[config.mk]
export PLATFORM = ihp-sg13g2
export DESIGN_NAME = perf_counter_bank_flat
export DESIGN_NICKNAME = d
export VERILOG_FILES = /design/src/rtl/perf_counter_bank_if.sv /design/src/rtl/perf_counter_bank.sv /design/src/flat_wrapper.sv
export SDC_FILE = /design/constraint.sdc
export NUM_CORES = 1
export LEC_CHECK = 0
export CAP_MARGIN = 20
export CELL_PAD_IN_SITES_DETAIL_PLACEMENT = 1
export CELL_PAD_IN_SITES_GLOBAL_PLACEMENT = 2
export CORE_MARGIN = 18
export CORE_UTILIZATION = 44
export DETAILED_ROUTE_END_ITERATION = 16
export DONT_BUFFER_PORTS = 1
export GPL_ROUTABILITY_DRIVEN = 0
export PLACE_DENSITY_LB_ADDON = 0.1
export SYNTH_ARGS = -nofsm -noshare
export SYNTH_HDL_FRONTEND = slang
export SYNTH_SLANG_ARGS = --single-unit
[constraint.sdc]
create_clock -name clk -period 2.67 [get_ports clk]
set_clock_uncertainty 0.1 [all_clocks]
set_input_delay 0.801 -clock clk [delete_from_list [all_inputs] [get_ports clk]]
set_output_delay 0.801 -clock clk [all_outputs]
set_load 0.05 [all_outputs]
[src/rtl/perf_counter_bank_if.sv]
// Interface for the performance counter bank: count controls from the pipeline
// side and readout toward the debug/MMIO logic.
interface perf_counter_bank_if #(
    parameter int NUM_CH = 4,
    parameter int WIDTH  = 16,
    parameter int SEL_W  = (NUM_CH > 1) ? $clog2(NUM_CH) : 1
) ();
    logic              enable;
    logic [NUM_CH-1:0] event_in;
    logic [NUM_CH-1:0] clear_in;
    logic              clear_all;
    logic              snapshot;
    logic [SEL_W-1:0]  read_sel;
    logic              read_live;
    logic [WIDTH-1:0]  read_data;
    logic [NUM_CH-1:0] overflow;
    logic              snap_valid;

    modport master (
        output enable, event_in, clear_in, clear_all, snapshot, read_sel, read_live,
        input  read_data, overflow, snap_valid
    );

    modport slave (
        input  enable, event_in, clear_in, clear_all, snapshot, read_sel, read_live,
        output read_data, overflow, snap_valid
    );
endinterface

[src/rtl/perf_counter_bank.sv]
// Multi-channel event counter bank with sticky overflow, wrap/saturate option
// and a global snapshot into shadow registers for coherent readout.
module perf_counter_bank #(
    parameter int NUM_CH    = 4,
    parameter int WIDTH     = 16,
    parameter int SATURATE  = 0,
    parameter int EDGE_MODE = 1,
    parameter int SEL_W     = (NUM_CH > 1) ? $clog2(NUM_CH) : 1
) (
    input logic                clk,
    input logic                reset_n,
    perf_counter_bank_if.slave bus
);
    localparam logic [WIDTH-1:0] CNT_MAX = '1;

    logic [WIDTH-1:0]  count  [NUM_CH];
    logic [WIDTH-1:0]  shadow [NUM_CH];
    logic [NUM_CH-1:0] event_prev;
    logic [NUM_CH-1:0] overflow;
    logic              snap_valid;
    logic [NUM_CH-1:0] hit;
    logic [NUM_CH-1:0] inc;
    logic [WIDTH-1:0]  read_data;

    assign hit = (EDGE_MODE != 0) ? (bus.event_in & ~event_prev) : bus.event_in;
    assign inc = {NUM_CH{bus.enable}} & hit;

    always_ff @(posedge clk or negedge reset_n) begin
        if (!reset_n) begin
            event_prev <= '0;
            overflow   <= '0;
            snap_valid <= 1'b0;
            for (int i = 0; i < NUM_CH; i++) begin
                count[i]  <= '0;
                shadow[i] <= '0;
            end
        end else begin
            // Edge history tracks even while disabled so a held event never
            // looks like a fresh edge when enable returns.
            event_prev <= bus.event_in;
            for (int i = 0; i < NUM_CH; i++) begin
                if (bus.clear_all || bus.clear_in[i]) begin
                    count[i]    <= '0;
                    overflow[i] <= 1'b0;
                end else if (inc[i]) begin
                    if (count[i] == CNT_MAX) begin
                        overflow[i] <= 1'b1;
                        if (SATURATE == 0) begin
                            count[i] <= '0;
                        end
                    end else begin
                        count[i] <= count[i] + 1'b1;
                    end
                end
            end
            // Shadows capture the pre-update counts; per-channel clears leave them alone.
            if (bus.clear_all) begin
                snap_valid <= 1'b0;
                for (int i = 0; i < NUM_CH; i++) begin
                    shadow[i] <= '0;
                end
            end else if (bus.snapshot) begin
                snap_valid <= 1'b1;
                for (int i = 0; i < NUM_CH; i++) begin
                    shadow[i] <= count[i];
                end
            end
        end
    end

    // Compare-based mux so out-of-range selects fall through to zero.
    always_comb begin
        read_data = '0;
        for (int i = 0; i < NUM_CH; i++) begin
            if (bus.read_sel == SEL_W'(i)) begin
                read_data = bus.read_live ? count[i] : shadow[i];
            end
        end
    end

    assign bus.read_data  = read_data;
    assign bus.overflow   = overflow;
    assign bus.snap_valid = snap_valid;
endmodule

[src/flat_wrapper.sv]
// flat-port wrapper written by rule: the top's interface ports become plain ports
module perf_counter_bank_flat 
#(
    parameter int NUM_CH    = 4,
    parameter int WIDTH     = 16,
    parameter int SATURATE  = 0,
    parameter int EDGE_MODE = 1,
    parameter int SEL_W     = (NUM_CH > 1) ? $clog2(NUM_CH) : 1
)
  (clk, reset_n, bus_enable, bus_event_in, bus_clear_in, bus_clear_all, bus_snapshot, bus_read_sel, bus_read_live, bus_read_data, bus_overflow, bus_snap_valid);
  perf_counter_bank_if #(.NUM_CH(NUM_CH), .WIDTH(WIDTH), .SEL_W(SEL_W)) bus_i ();
  input logic clk;
  input logic reset_n;
  input wire logic [$bits(bus_i.enable)-1:0] bus_enable;
  input wire logic [$bits(bus_i.event_in)-1:0] bus_event_in;
  input wire logic [$bits(bus_i.clear_in)-1:0] bus_clear_in;
  input wire logic [$bits(bus_i.clear_all)-1:0] bus_clear_all;
  input wire logic [$bits(bus_i.snapshot)-1:0] bus_snapshot;
  input wire logic [$bits(bus_i.read_sel)-1:0] bus_read_sel;
  input wire logic [$bits(bus_i.read_live)-1:0] bus_read_live;
  output wire logic [$bits(bus_i.read_data)-1:0] bus_read_data;
  output wire logic [$bits(bus_i.overflow)-1:0] bus_overflow;
  output wire logic [$bits(bus_i.snap_valid)-1:0] bus_snap_valid;
  assign bus_i.enable = bus_enable;
  assign bus_i.event_in = bus_event_in;
  assign bus_i.clear_in = bus_clear_in;
  assign bus_i.clear_all = bus_clear_all;
  assign bus_i.snapshot = bus_snapshot;
  assign bus_i.read_sel = bus_read_sel;
  assign bus_i.read_live = bus_read_live;
  assign bus_read_data = bus_i.read_data;
  assign bus_overflow = bus_i.overflow;
  assign bus_snap_valid = bus_i.snap_valid;
  perf_counter_bank #(.NUM_CH(NUM_CH), .WIDTH(WIDTH), .SATURATE(SATURATE), .EDGE_MODE(EDGE_MODE), .SEL_W(SEL_W)) u_core (.clk(clk), .reset_n(reset_n), .bus(bus_i));
endmodule
Yosys cells after proc, flatten, opt, wreduce, memory -nomap -nowiden
Index checks and enable logic that the tools add are counted.
{"block": "word_totals", "regBits": 137, "in_bits": 16, "out_inout_bits": 21, "word_cells": 82}
{"block": "op_classes", "addsub": 4, "n_eq_ne": 7, "mux": 36, "n_bitwise": 3, "reduce_logical": 18}
{"op": "16-bit 2-to-1 mux", "n": 20}
{"op": "64-bit 2-to-1 mux", "n": 2}
{"op": "16-bit by 1-bit adder with 16-bit output (second input constant)", "n": 4}
{"op": "16-bit == test (second input constant)", "n": 4}
{"op": "2-bit nonzero test", "n": 9}
{"op": "1-bit 2-to-1 mux", "n": 14}
{"op": "4-bit AND", "n": 2}
{"op": "2-bit AND reduction", "n": 4}
{"op": "2-bit == test (second input constant)", "n": 2}
{"op": "1-bit logical OR", "n": 4}
{"op": "4-bit NOT", "n": 1}
{"op": "2-bit by 1-bit == test with 1-bit output (second input constant)", "n": 1}
{"op": "2-bit logical NOT", "n": 1}

Depth between registers and ports, before layout
Gate-level depths: netlist of run 1.
{"block": "depth", "word_depth": 5, "ltp_mapped": 6, "mapped_depth_nobuf": 4}

Least setup slack after synthesis of run 1
OpenSTA, ideal clock, no wires.
{"block": "synth_timing", "path_type": "in2out", "start": "input bus_read_sel[1]", "end": "output bus_read_data[1]", "t_arrival_ns": 1.681, "required_time_ns": 1.769, "path_slack_ns": 0.088, "path_stages": 4, "n_path_buf": 2, "cell_sequence": "buf_1 -> buf_2 -> mux4_1 -> mux2_1"}
{"block": "synth_between", "elab_chain_len": 5, "word_cells_on_any_way": 8, "cone_classes": "eq/ne: 3; mux: 4; reduce/logical: 1"}
{"element": "from (decl)", "line_no": "flat_wrapper.sv:19", "rtl": "input wire logic [$bits(bus_i.read_sel)-1:0] bus_read_sel;"}
{"element": "2-bit logical NOT", "line_no": "perf_counter_bank.sv:75", "rtl": "if (bus.read_sel == SEL_W'(i)) begin"}
{"element": "16-bit 2-to-1 mux (3 in series)", "line_no": "perf_counter_bank.sv:75"}
{"element": "16-bit 2-to-1 mux *", "line_no": "perf_counter_bank.sv:75"}
{"element": "to (decl)", "line_no": "flat_wrapper.sv:21", "rtl": "output wire logic [$bits(bus_i.read_data)-1:0] bus_read_data;"}
Every way passes the cells marked *; elsewhere a longest branch is shown, timed or not.

Worst setup path in the final report of run 1
{"block": "layout_timing", "start": "input bus_read_live", "end": "output bus_read_data[3]"}
{"block": "layout_between", "elab_chain_len": 5, "word_cells_on_any_way": 8, "cone_classes": "mux: 8"}
{"element": "from (decl)", "line_no": "flat_wrapper.sv:20", "rtl": "input wire logic [$bits(bus_i.read_live)-1:0] bus_read_live;"}
{"element": "16-bit 2-to-1 mux", "line_no": "perf_counter_bank.sv:76", "rtl": "read_data = bus.read_live ? count[i] : shadow[i];"}
{"element": "16-bit 2-to-1 mux (3 in series)", "line_no": "perf_counter_bank.sv:75"}
{"element": "16-bit 2-to-1 mux *", "line_no": "perf_counter_bank.sv:75"}
Marks and branches as above.

==> out/summary.txt, run 1 <==
====================================================================================
Status                                                                  complete, but fails checks
Number of DRC violations after detailed routing                                    0
Core ar.                                                                   30300 µm²
Total power per unit cell area                                            374 nW/µm²
Synthesized flop and latch total                                                 137
Pin count of the biggest net entering global routing                             138
Worst-margin pin slew                                                         445 ps
Reported leakage power                                                       1.00 µW
Post-synthesis cell count                                                        751
Setup crit start kind                                                   primary input
Unrepaired setup endpoints after global routing                                   no
Crit path required time                                                      1770 ps
Post-synth top area cell                                                    dfrbpq_1
Share of the synthesized area in the top cell type                             49.9%
Antenna viol nets, final                                                           0
Number of antenna violations at the first check in global routing                  0
Count of buffering cells on the critical path with inverters included              0
Vertical extent of the die                                                    211 µm
Count of final setup violators                                                     0
Cells traversed along the worst timing path                             mux4_1 -> mux2_1
Clk Latency, worst-skew pair                                                  370 ps
Final Critical Period                                                        2220 ps
Metal3 routing resource usage after global routing                             13.3%
Number of max-fanout violations in the final report                                1
Launch point of the worst reg-to-reg path                               u_core.count[0]$_DFFE_PN0P_
Clock transition at path regs                                                  20 ps
Count of inserted tapcells                                                         0
Final number of hold-violating endpoints                                           0
Number of cells in the finished layout apart from fillers                        757
# port buffers                                                                     0
Number of buffers added by the clock tree synthesis step                          49
Synth Flop Type                                                             dfrbpq_1
Startpoint of the most critical hold path                               u_core.shadow[48]$_DFFE_PN0P_
Remaining global-route overflow                                                    0
Number of rows created at floorplan                                               46
Number of buffers between clock root and the deepest sink                          3
Fraction of final layout cells with drive strength greater than 1              7.00%
Area of the die                                                            44500 µm²
Effective utilization at floorplan                                             44.4%
Syn. warnings                                                                      1
Pins over their slew limit                                                         0
Highest Clock Rate                                                           451 MHz
Area after detailed placement                                              13000 µm²
HPWL after DPL                                                               18.8 mm
Nature of the critical path endpoint                                    primary output
CTS tree                                                                       built
CP delay by family, top                                                 multiplexers
Sequential area share after synthesis                                          49.9%
Final WL                                                                     28.0 mm
Boundary Pins                                                                     37
Count of unique library cells instantiated by Yosys                               29
Cell at the root of the clock tree                                             buf_8
Total number of vias                                                            5377
Setup TNS                                                                       0 ps
Metal2 usage                                                                   22.0%
First-pass GRT wire length                                                   43.0 mm
Combined global-route utilization of all metal layers                          8.56%
Post-synthesis instance area                                               13500 µm²
Slowest stage cell on the critical path                                       mux2_1
Via count of the first global-routing pass                                      5803
Violated checks                                                         fanout limit
Global routing's busiest layer                                                Metal2
Dpl cells                                                                        699
Post-route fraction of the period consumed by the critical path                83.0%
Violation count after the first detailed-routing iteration                       247
Average instance area after synthesis                                       17.9 µm²
CP max stage delay                                                            260 ps
Data arrival, critical path                                                  1320 ps
Number of buffers inserted for hold repair after clock tree synthesis              0
Final net count                                                                  766
Via density per instance                                                        7.10
Routed wire per std cell                                                     37.0 µm
Area delta synth->final                                                        8.12%
Number of antenna diodes                                                           0
Worst hold path class                                                   flop to flop
Final design instance area without fill                                    14600 µm²
H-tree level count                                                                 5
Critical setup path kind                                                primary input to primary output
Number of violations of the max-capacitance limit                                  0
Sinks on the clock net                                                           137
Global Route Metal4 Usage                                                         0%
First-pass iteration count of the detailed router                                  4
Worst Path Max Fanout                                                             31
Largest cells by area after synthesis                                   dfrbpq_1 50%, mux4_1 9.1%, a21oi_1 6.3%, nand2_1 4.7%, nand2b_1 4.6%
Final worst hold slack                                                        194 ps
Postcts setup bufs                                                                 0
Horiz. Die Dim                                                                211 µm
Peak ir drop on the vdd network                                              5.43 mV
Timing startpoint of the critical path                                  bus_read_live
Slew HR                                                                        82.3%
Syn Nets                                                                         767
Number of gates resized after CTS                                                  0
====================================================================================
-- cell families (layout without fill, tap and decap cells) --
family | Yosys count | after routing | share of synthesized area (%)
compound gates | 118 | 118 | 8.06
xor+xnor | 23 | 23 | 2.48
buf+inv | 96 | 102 | 5.46
flops | 137 | 137 | 49.9
mux | 62 | 62 | 13.1
simple gates | 315 | 315 | 21.0
-- where the power goes --
part / internal [µW] / switching (µW)
clock: 1780 / 769
sequential: 2780 / 3.94
combinational: 73.2 / 23.8
-- final timing paths --
kind,depth (start not counted),slack (ps),endpoint
min in group asynchronous,0,460,u_core.bus.overflow[0]$_DFFE_PN0P_
worst max register to register,4,1120,u_core.count[15]$_DFFE_PN0P_
max in group asynchronous,0,1850,u_core.count[42]$_DFFE_PN0P_
worst min register to register,2,190,u_core.shadow[48]$_DFFE_PN0P_
worst min-delay path,2,190,u_core.shadow[48]$_DFFE_PN0P_
worst max-delay path,2,450,bus_read_data[3]
-- sequential cells by signal, summed over array words and instances, names as in the netlist --
signal                 cells
u_core.bus.snap_valid      1
u_core.event_prev          4
u_core.bus.overflow        4
u_core.shadow             64
u_core.count              64
-- per-layer routing --
metal	routed length [µm]	vias to the layer above
Metal5	6	-
Metal4	431	2
Metal3	12100	45
Metal2	15400	2615
Metal1	-	2715
-- synth_stat cells, drive strengths merged, types with 4 or more instances --
| master | n |
|---|---|
| mux4 | 32 |
| inv | 25 |
| nand2 | 87 |
| nand4 | 10 |
| o21ai | 21 |
| or2 | 5 |
| nor2 | 52 |
| nor3 | 14 |
| and2 | 17 |
| or4 | 6 |
| or3 | 17 |
| dfrbpq | 137 |
| nand2b | 68 |
| mux2 | 30 |
| nand3b | 9 |
| nand3 | 16 |
| a21oi | 93 |
| a21o | 4 |
| and4 | 5 |
| buf | 71 |
| nor4 | 7 |
| xnor2 | 23 |
-- cell type report --
class                           count  area [µm²]
Fill cell                        1926       15700
Sequential cell                   137        6710
Multi-Input combinational cell    518        6010
Clock buffer                       49        1500
Timing Repair Buffer               19         138
Inverter                           25         136
Clock inverter                      9        49.0
-- per-stage QoR --
stage	util, %	power, µW	setup WS [ps]
finish	48.0	5440	454
CTS	48.0	5460	332
floorplan	-	2940	87.9
global route	48.0	5560	308
global placement	42.9	2910	315
detailed placement	42.9	2910	355
-- cells in the final DEF (no fill, tap or decap) --
| cell type | Yosys | layout |
|---|---|---|
| dfrbpq_1 | 137 | 137 |
| a21oi_1 | 93 | 93 |
| nand2_1 | 87 | 87 |
| nand2b_1 | 68 | 68 |
| nor2_1 | 51 | 51 |
| inv_1 | 25 | 34 |
| buf_8 | 3 | 33 |
| mux4_1 | 32 | 32 |
| mux2_1 | 30 | 30 |
| xnor2_1 | 23 | 23 |
| o21ai_1 | 21 | 21 |
| buf_1 | 55 | 19 |
| or3_1 | 17 | 17 |
| and2_1 | 17 | 17 |
| nand3_1 | 16 | 16 |
| buf_16 | 0 | 16 |
| nor3_1 | 13 | 13 |
| nand4_1 | 10 | 10 |
| nand3b_1 | 9 | 9 |
| or4_1 | 6 | 6 |
| and4_1 | 5 | 5 |
| or2_1 | 5 | 5 |
| nor4_1 | 5 | 5 |
| a21o_1 | 4 | 4 |
| and3_1 | 2 | 2 |
| nor4_2 | 2 | 2 |
| nor2_2 | 1 | 1 |
| nor3_2 | 1 | 1 |
Note: power is estimated with default switching activity, not from simulation.
==> run 2, diff against run 1 <==
- CORE_UTILIZATION: 44 -> 40
- clock period: 2.67 -> 1.8 ns (I/O delays scaled with it)
==> run 2 against run 1 <==
Net effect: the run still ends with fanout limit unresolved; wire length rose by 4.1%; final cell count rose by 3.0%; combinational power rose by 51%; worst setup slack got worse by 400 ps; clock-buffer cell count did not move; flip-flop and latch count did not move; critical path depth did not move; register-to-register slack got worse by 790 ps; sequential power rose by 48%.
==> out/summary.txt, run 2 (synthesized netlist as in run 1, its figures left out) <==
====================================================================================
Effective utilization at floorplan                                             40.6%
Critical setup path kind                                                flop to primary output
Number of buffers inserted for hold repair after clock tree synthesis              0
Count of inserted tapcells                                                         0
Dpl cells                                                                        722
Setup crit start kind                                                           flop
Routed wire per std cell                                                     37.3 µm
Count of final setup violators                                                     0
Filler Cell Count                                                               2138
Via count of the first global-routing pass                                      5945
Setup TNS                                                                       0 ps
Pin count of the biggest net entering global routing                             138
Number of buffers added by the clock tree synthesis step                          49
Number of gates resized after CTS                                                  0
Violation count after the first detailed-routing iteration                       297
Antenna viol nets, final                                                           0
Final WL                                                                     29.1 mm
Number of buffers between clock root and the deepest sink                          3
CTS tree                                                                       built
HPWL after DPL                                                               20.1 mm
Sinks on the clock net                                                           137
Core ar.                                                                   33200 µm²
Vertical extent of the die                                                    219 µm
Number of antenna diodes                                                           0
Clk Latency, worst-skew pair                                                  370 ps
Final Critical Period                                                        1740 ps
Area of the die                                                            48200 µm²
Number of max-fanout violations in the final report                                1
Number of violations of the max-capacitance limit                                  0
Status                                                                  complete, but fails checks
Data arrival, critical path                                                  1100 ps
Remaining global-route overflow                                                    0
Largest registers                                                       u_core.count: 64 flops, u_core.shadow: 64 flops
Crit path required time                                                      1160 ps
Worst-margin pin slew                                                         290 ps
Leading cell types in the layout, fill and taps excluded                136 x dfrbpq_1, 93 x a21oi_1, 87 x nand2_1, 68 x nand2b_1, 51 x nor2_1
Fraction of final layout cells with drive strength greater than 1              9.36%
# port buffers                                                                     0
Cell at the root of the clock tree                                             buf_8
Post-route fraction of the period consumed by the critical path                96.9%
Reported leakage power                                                       1.17 µW
Total power per unit cell area                                            547 nW/µm²
Number of DRC violations after detailed routing                                    0
Slew HR                                                                        88.4%
Number of antenna violations at the first check in global routing                  0
Final net count                                                                  789
First-pass GRT wire length                                                   44.4 mm
Postcts setup bufs                                                                 0
Boundary Pins                                                                     37
Worst hold path class                                                   primary input to flop
Leading cell type in the layout, fill and taps excluded                     dfrbpq_1
Worst Path Max Fanout                                                              8
Nature of the critical path endpoint                                    primary output
Unrepaired setup endpoints after global routing                                  yes
H-tree level count                                                                 5
Final number of hold-violating endpoints                                           0
Highest Clock Rate                                                           574 MHz
Number of rows created at floorplan                                               48
Via density per instance                                                        7.05
Area delta synth->final                                                        9.71%
First-pass iteration count of the detailed router                                  4
Violated checks                                                         fanout limit
Clock transition at path regs                                                  30 ps
Number of cells in the finished layout apart from fillers                        780
Total number of vias                                                            5502
Horiz. Die Dim                                                                219 µm
Combined global-route utilization of all metal layers                          8.21%
Pins over their slew limit                                                         0
Peak ir drop on the vdd network                                              12.8 mV
====================================================================================
run 2: power breakdown:
group	switching (µW)	total (µW)	internal, µW
logic	35.7	147	111
registers	5.78	4140	4130
clock network	1150	3800	2650
total	1190	8080	6890
run 2: through the flow:
step           hold slack, ps  cell area [µm²]  util [%]  setup WS [ps]  power [µW]
2_1_floorplan             183            13700         -           20.4        4380
3_3_place_gp              191            13200      39.8           34.3        4320
3_5_place_dp              193            13200      39.8           13.6        4320
4_1_cts                  88.1            14800      44.5           15.7        8110
5_1_grt                  69.2            14800      44.5          -52.8        8270
6_report                  100            14800      44.5           56.3        8080
run 2: cell type report:
type / instances / area [µm²] / area share, %
clock inverters: 9 / 49.0 / 0.332
repair buffers: 42 / 323 / 2.19
inverters: 25 / 136 / 0.922
multi-input cells: 518 / 6040 / 40.9
flip-flops and latches: 137 / 6710 / 45.5
clock buffers: 49 / 1500 / 10.2
run 2: per-layer routing:
metal   share of wire [%]  wire (µm)  up-vias  track usage, %
Metal5             0.0034          1        -               0
Metal4                2.4        690        2           0.367
Metal3                 44      12900       54            12.7
Metal2                 53      15500     2679            20.7
Metal1                  -          -     2767               -
run 2: worst max-delay path, stage by stage, from the launching register on:
cell	delay (ps)
dfrbpq_1	280
mux4_1	230
mux2_2	220
run 2: final timing paths:
kind,startpoint,slack [ps],cells past startpoint,end
worst max-delay path,u_core.count[37]$_DFFE_PN0P_,60,2,bus_read_data[5]
worst min-delay path,bus_event_in[3],100,0,u_core.event_prev[3]$_DFF_PN0_
worst max register to register,u_core.count[0]$_DFFE_PN0P_,330,5,u_core.count[12]$_DFFE_PN0P_
worst min register to register,u_core.shadow[0]$_DFFE_PN0P_,200,2,u_core.shadow[0]$_DFFE_PN0P_
max in group asynchronous,reset_n,1290,0,u_core.count[6]$_DFFE_PN0P_
min in group asynchronous,reset_n,200,0,u_core.shadow[32]$_DFFE_PN0P_
==> run 3, diff against run 2 <==
- CELL_PAD_IN_SITES_DETAIL_PLACEMENT: 1 -> unset
- CELL_PAD_IN_SITES_GLOBAL_PLACEMENT: 2 -> unset
- CORE_UTILIZATION: 40 -> 55
- PLACE_DENSITY: unset -> 0.73
- PLACE_DENSITY_LB_ADDON: 0.1 -> unset
- clock period: 1.8 -> 1.9 ns (I/O delays scaled with it)
==> run 3 against run 2 <==
Net effect: the flow still finishes with violations (fanout limit); cell area down 0.58%; highest routed layer unchanged; sequential share of layout area up 0.25 points; total power down 5.5%; die area down 23%; wire length down 12%; critical path depth unchanged.
==> out/summary.txt, run 3 (synthesized netlist as in run 1, its figures left out) <==
====================================================================================
Global Route Metal4 Usage                                                     0.193%
Final number of hold-violating endpoints                                           0
Total power per unit cell area                                            520 nW/µm²
First-pass GRT wire length                                                   39.3 mm
Routed wire per std cell                                                     33.2 µm
Total Metal3 wirelength after detailed routing                               11.2 mm
Number of buffers between clock root and the deepest sink                          3
Number of antenna violations at the first check in global routing                  0
Area delta synth->final                                                        9.07%
Worst hold path class                                                   primary input to flop
Number of violations of the max-capacitance limit                                  0
Number of buffers inserted for hold repair after clock tree synthesis              0
Pins over their slew limit                                                         0
Pin count of the biggest net entering global routing                             138
Worst-margin pin slew                                                         319 ps
Cell at the root of the clock tree                                             buf_8
Setup slack, reg-to-reg                                                       400 ps
Metal4 wire length                                                           1.35 mm
Post-route core utilization                                                    60.7%
Global routing's busiest layer                                                Metal2
Metal3 routing resource usage after global routing                             14.6%
Nature of the critical path endpoint                                    primary output
Status                                                                  complete, but fails checks
Reported leakage power                                                      0.689 µW
Number of gates resized after CTS                                                  0
Via density per instance                                                        7.32
Largest registers                                                       u_core.count: 64 flops, u_core.shadow: 64 flops
Clk Latency, worst-skew pair                                                  370 ps
Vertical extent of the die                                                    192 µm
Sinks on the clock net                                                           137
Number of buffers added by the clock tree synthesis step                          49
Number of max-fanout violations in the final report                                1
Count of inserted tapcells                                                         0
Setup crit start kind                                                           flop
Peak ir drop on the vdd network                                              8.57 mV
Horiz. Die Dim                                                                192 µm
Final Critical Period                                                        1780 ps
Worst slack, placed                                                          49.1 ps
H-tree level count                                                                 5
Metal2 usage                                                                   23.8%
Cells traversed along the worst timing path                             mux4_1 -> mux2_2
Clock transition at path regs                                                  20 ps
Final net count                                                                  780
Final WL                                                                     25.6 mm
Unrepaired setup endpoints after global routing                                  yes
Number of rows created at floorplan                                               41
Core ar.                                                                   24200 µm²
Leading cell types in the layout, fill and taps excluded                137 x dfrbpq_1, 93 x a21oi_1, 87 x nand2_1, 68 x nand2b_1, 51 x nor2_1
Design Power                                                                 7630 µW
Highest Clock Rate                                                           561 MHz
Fraction of final layout cells with drive strength greater than 1              8.82%
Leading cell type in the layout, fill and taps excluded                     dfrbpq_1
Post-layout worst setup margin                                                117 ps
Number of antenna diodes                                                           0
Violation count after the first detailed-routing iteration                       442
Combined global-route utilization of all metal layers                          9.38%
Number of DRC violations after detailed routing                                    0
CP max stage delay                                                            280 ps
Effective utilization at floorplan                                             55.7%
HPWL after DPL                                                               17.3 mm
CTS tree                                                                       built
Antenna viol nets, final                                                           0
Storage element area                                                        6710 µm²
Worst Path Max Fanout                                                              8
Crit path required time                                                      1230 ps
Area of the die                                                            37000 µm²
Filler Cell Count                                                               1173
First-pass iteration count of the detailed router                                  5
Post-route fraction of the period consumed by the critical path                93.8%
Critical setup path kind                                                flop to primary output
Boundary Pins                                                                     37
Count of buffering cells on the critical path with inverters included              0
Slowest stage cell on the critical path                                     dfrbpq_1
Data arrival, critical path                                                  1110 ps
Remaining global-route overflow                                                    0
Violated checks                                                         fanout limit
Area of combinational cells with multiple inputs                            6040 µm²
Metal2 wire length                                                           13.0 mm
Via count of the first global-routing pass                                      5539
Total number of vias                                                            5640
Slew HR                                                                        87.3%
Count of final setup violators                                                     0
# port buffers                                                                     0
CP delay by family, top                                                 multiplexers
====================================================================================
run 3: changes by cell type in the layout (fill, tap and decap cells not counted), sizes merged:
cell  delta
buf      -9
run 3: path summary, 6_finish.rpt:
kind                                                     from                              to  depth (start not counted)
worst max register to register    u_core.count[2]$_DFFE_PN0P_    u_core.count[15]$_DFFE_PN0P_                          4
worst max-delay path             u_core.count[37]$_DFFE_PN0P_                bus_read_data[5]                          2
max in group asynchronous                             reset_n    u_core.count[44]$_DFFE_PN0P_                          0
worst min-delay path                          bus_event_in[0]  u_core.event_prev[0]$_DFF_PN0_                          0
min in group asynchronous                             reset_n  u_core.event_prev[2]$_DFF_PN0_                          0
worst min register to register  u_core.shadow[42]$_DFFE_PN0P_   u_core.shadow[42]$_DFFE_PN0P_                          2
run 3: worst reg2reg max path, stage by stage, from the launching register on:
cell      delay (ps)
dfrbpq_1         250
nand4_1          330
or4_1            390
nor3_2           140
mux2_1           180
run 3: per-layer routing:
layer,vias to the layer above,part of all wire (%)
Metal4,2,5.3
Metal5,-,0.031
Metal2,2663,51
Metal1,2754,-
Metal3,221,44
run 3: stage by stage:
stage,instance area (µm²),setup TNS [ps],instances,hold slack (ps)
3_5_place_dp,13100,0,713,195
6_report,14700,0,771,133
4_1_cts,14700,0,771,110
2_1_floorplan,13600,0,751,183
5_1_grt,14700,-145,771,99.4
3_3_place_gp,13100,0,713,189
run 3: power breakdown:
group | switching [µW] | total, µW | internal, µW
registers | 5.29 | 3920 | 3910
logic | 32.1 | 136 | 104
clock network | 1070 | 3580 | 2510
total | 1110 | 7630 | 6520
run 3: cell type report:
cell class / count / area share (%)
flip-flops and latches: 137 / 45.7
multi-input cells: 518 / 41.1
clock buffers: 49 / 10.2
repair buffers: 33 / 1.63
inverters: 25 / 0.927
clock inverters: 9 / 0.334
run 3: repair_timing:
action / 4_1_cts / 5_1_grt
setup endpoints to repair: 0 / 9
setup buffers: 0 / 0
endpoints found under the hold margin: 0 / 0
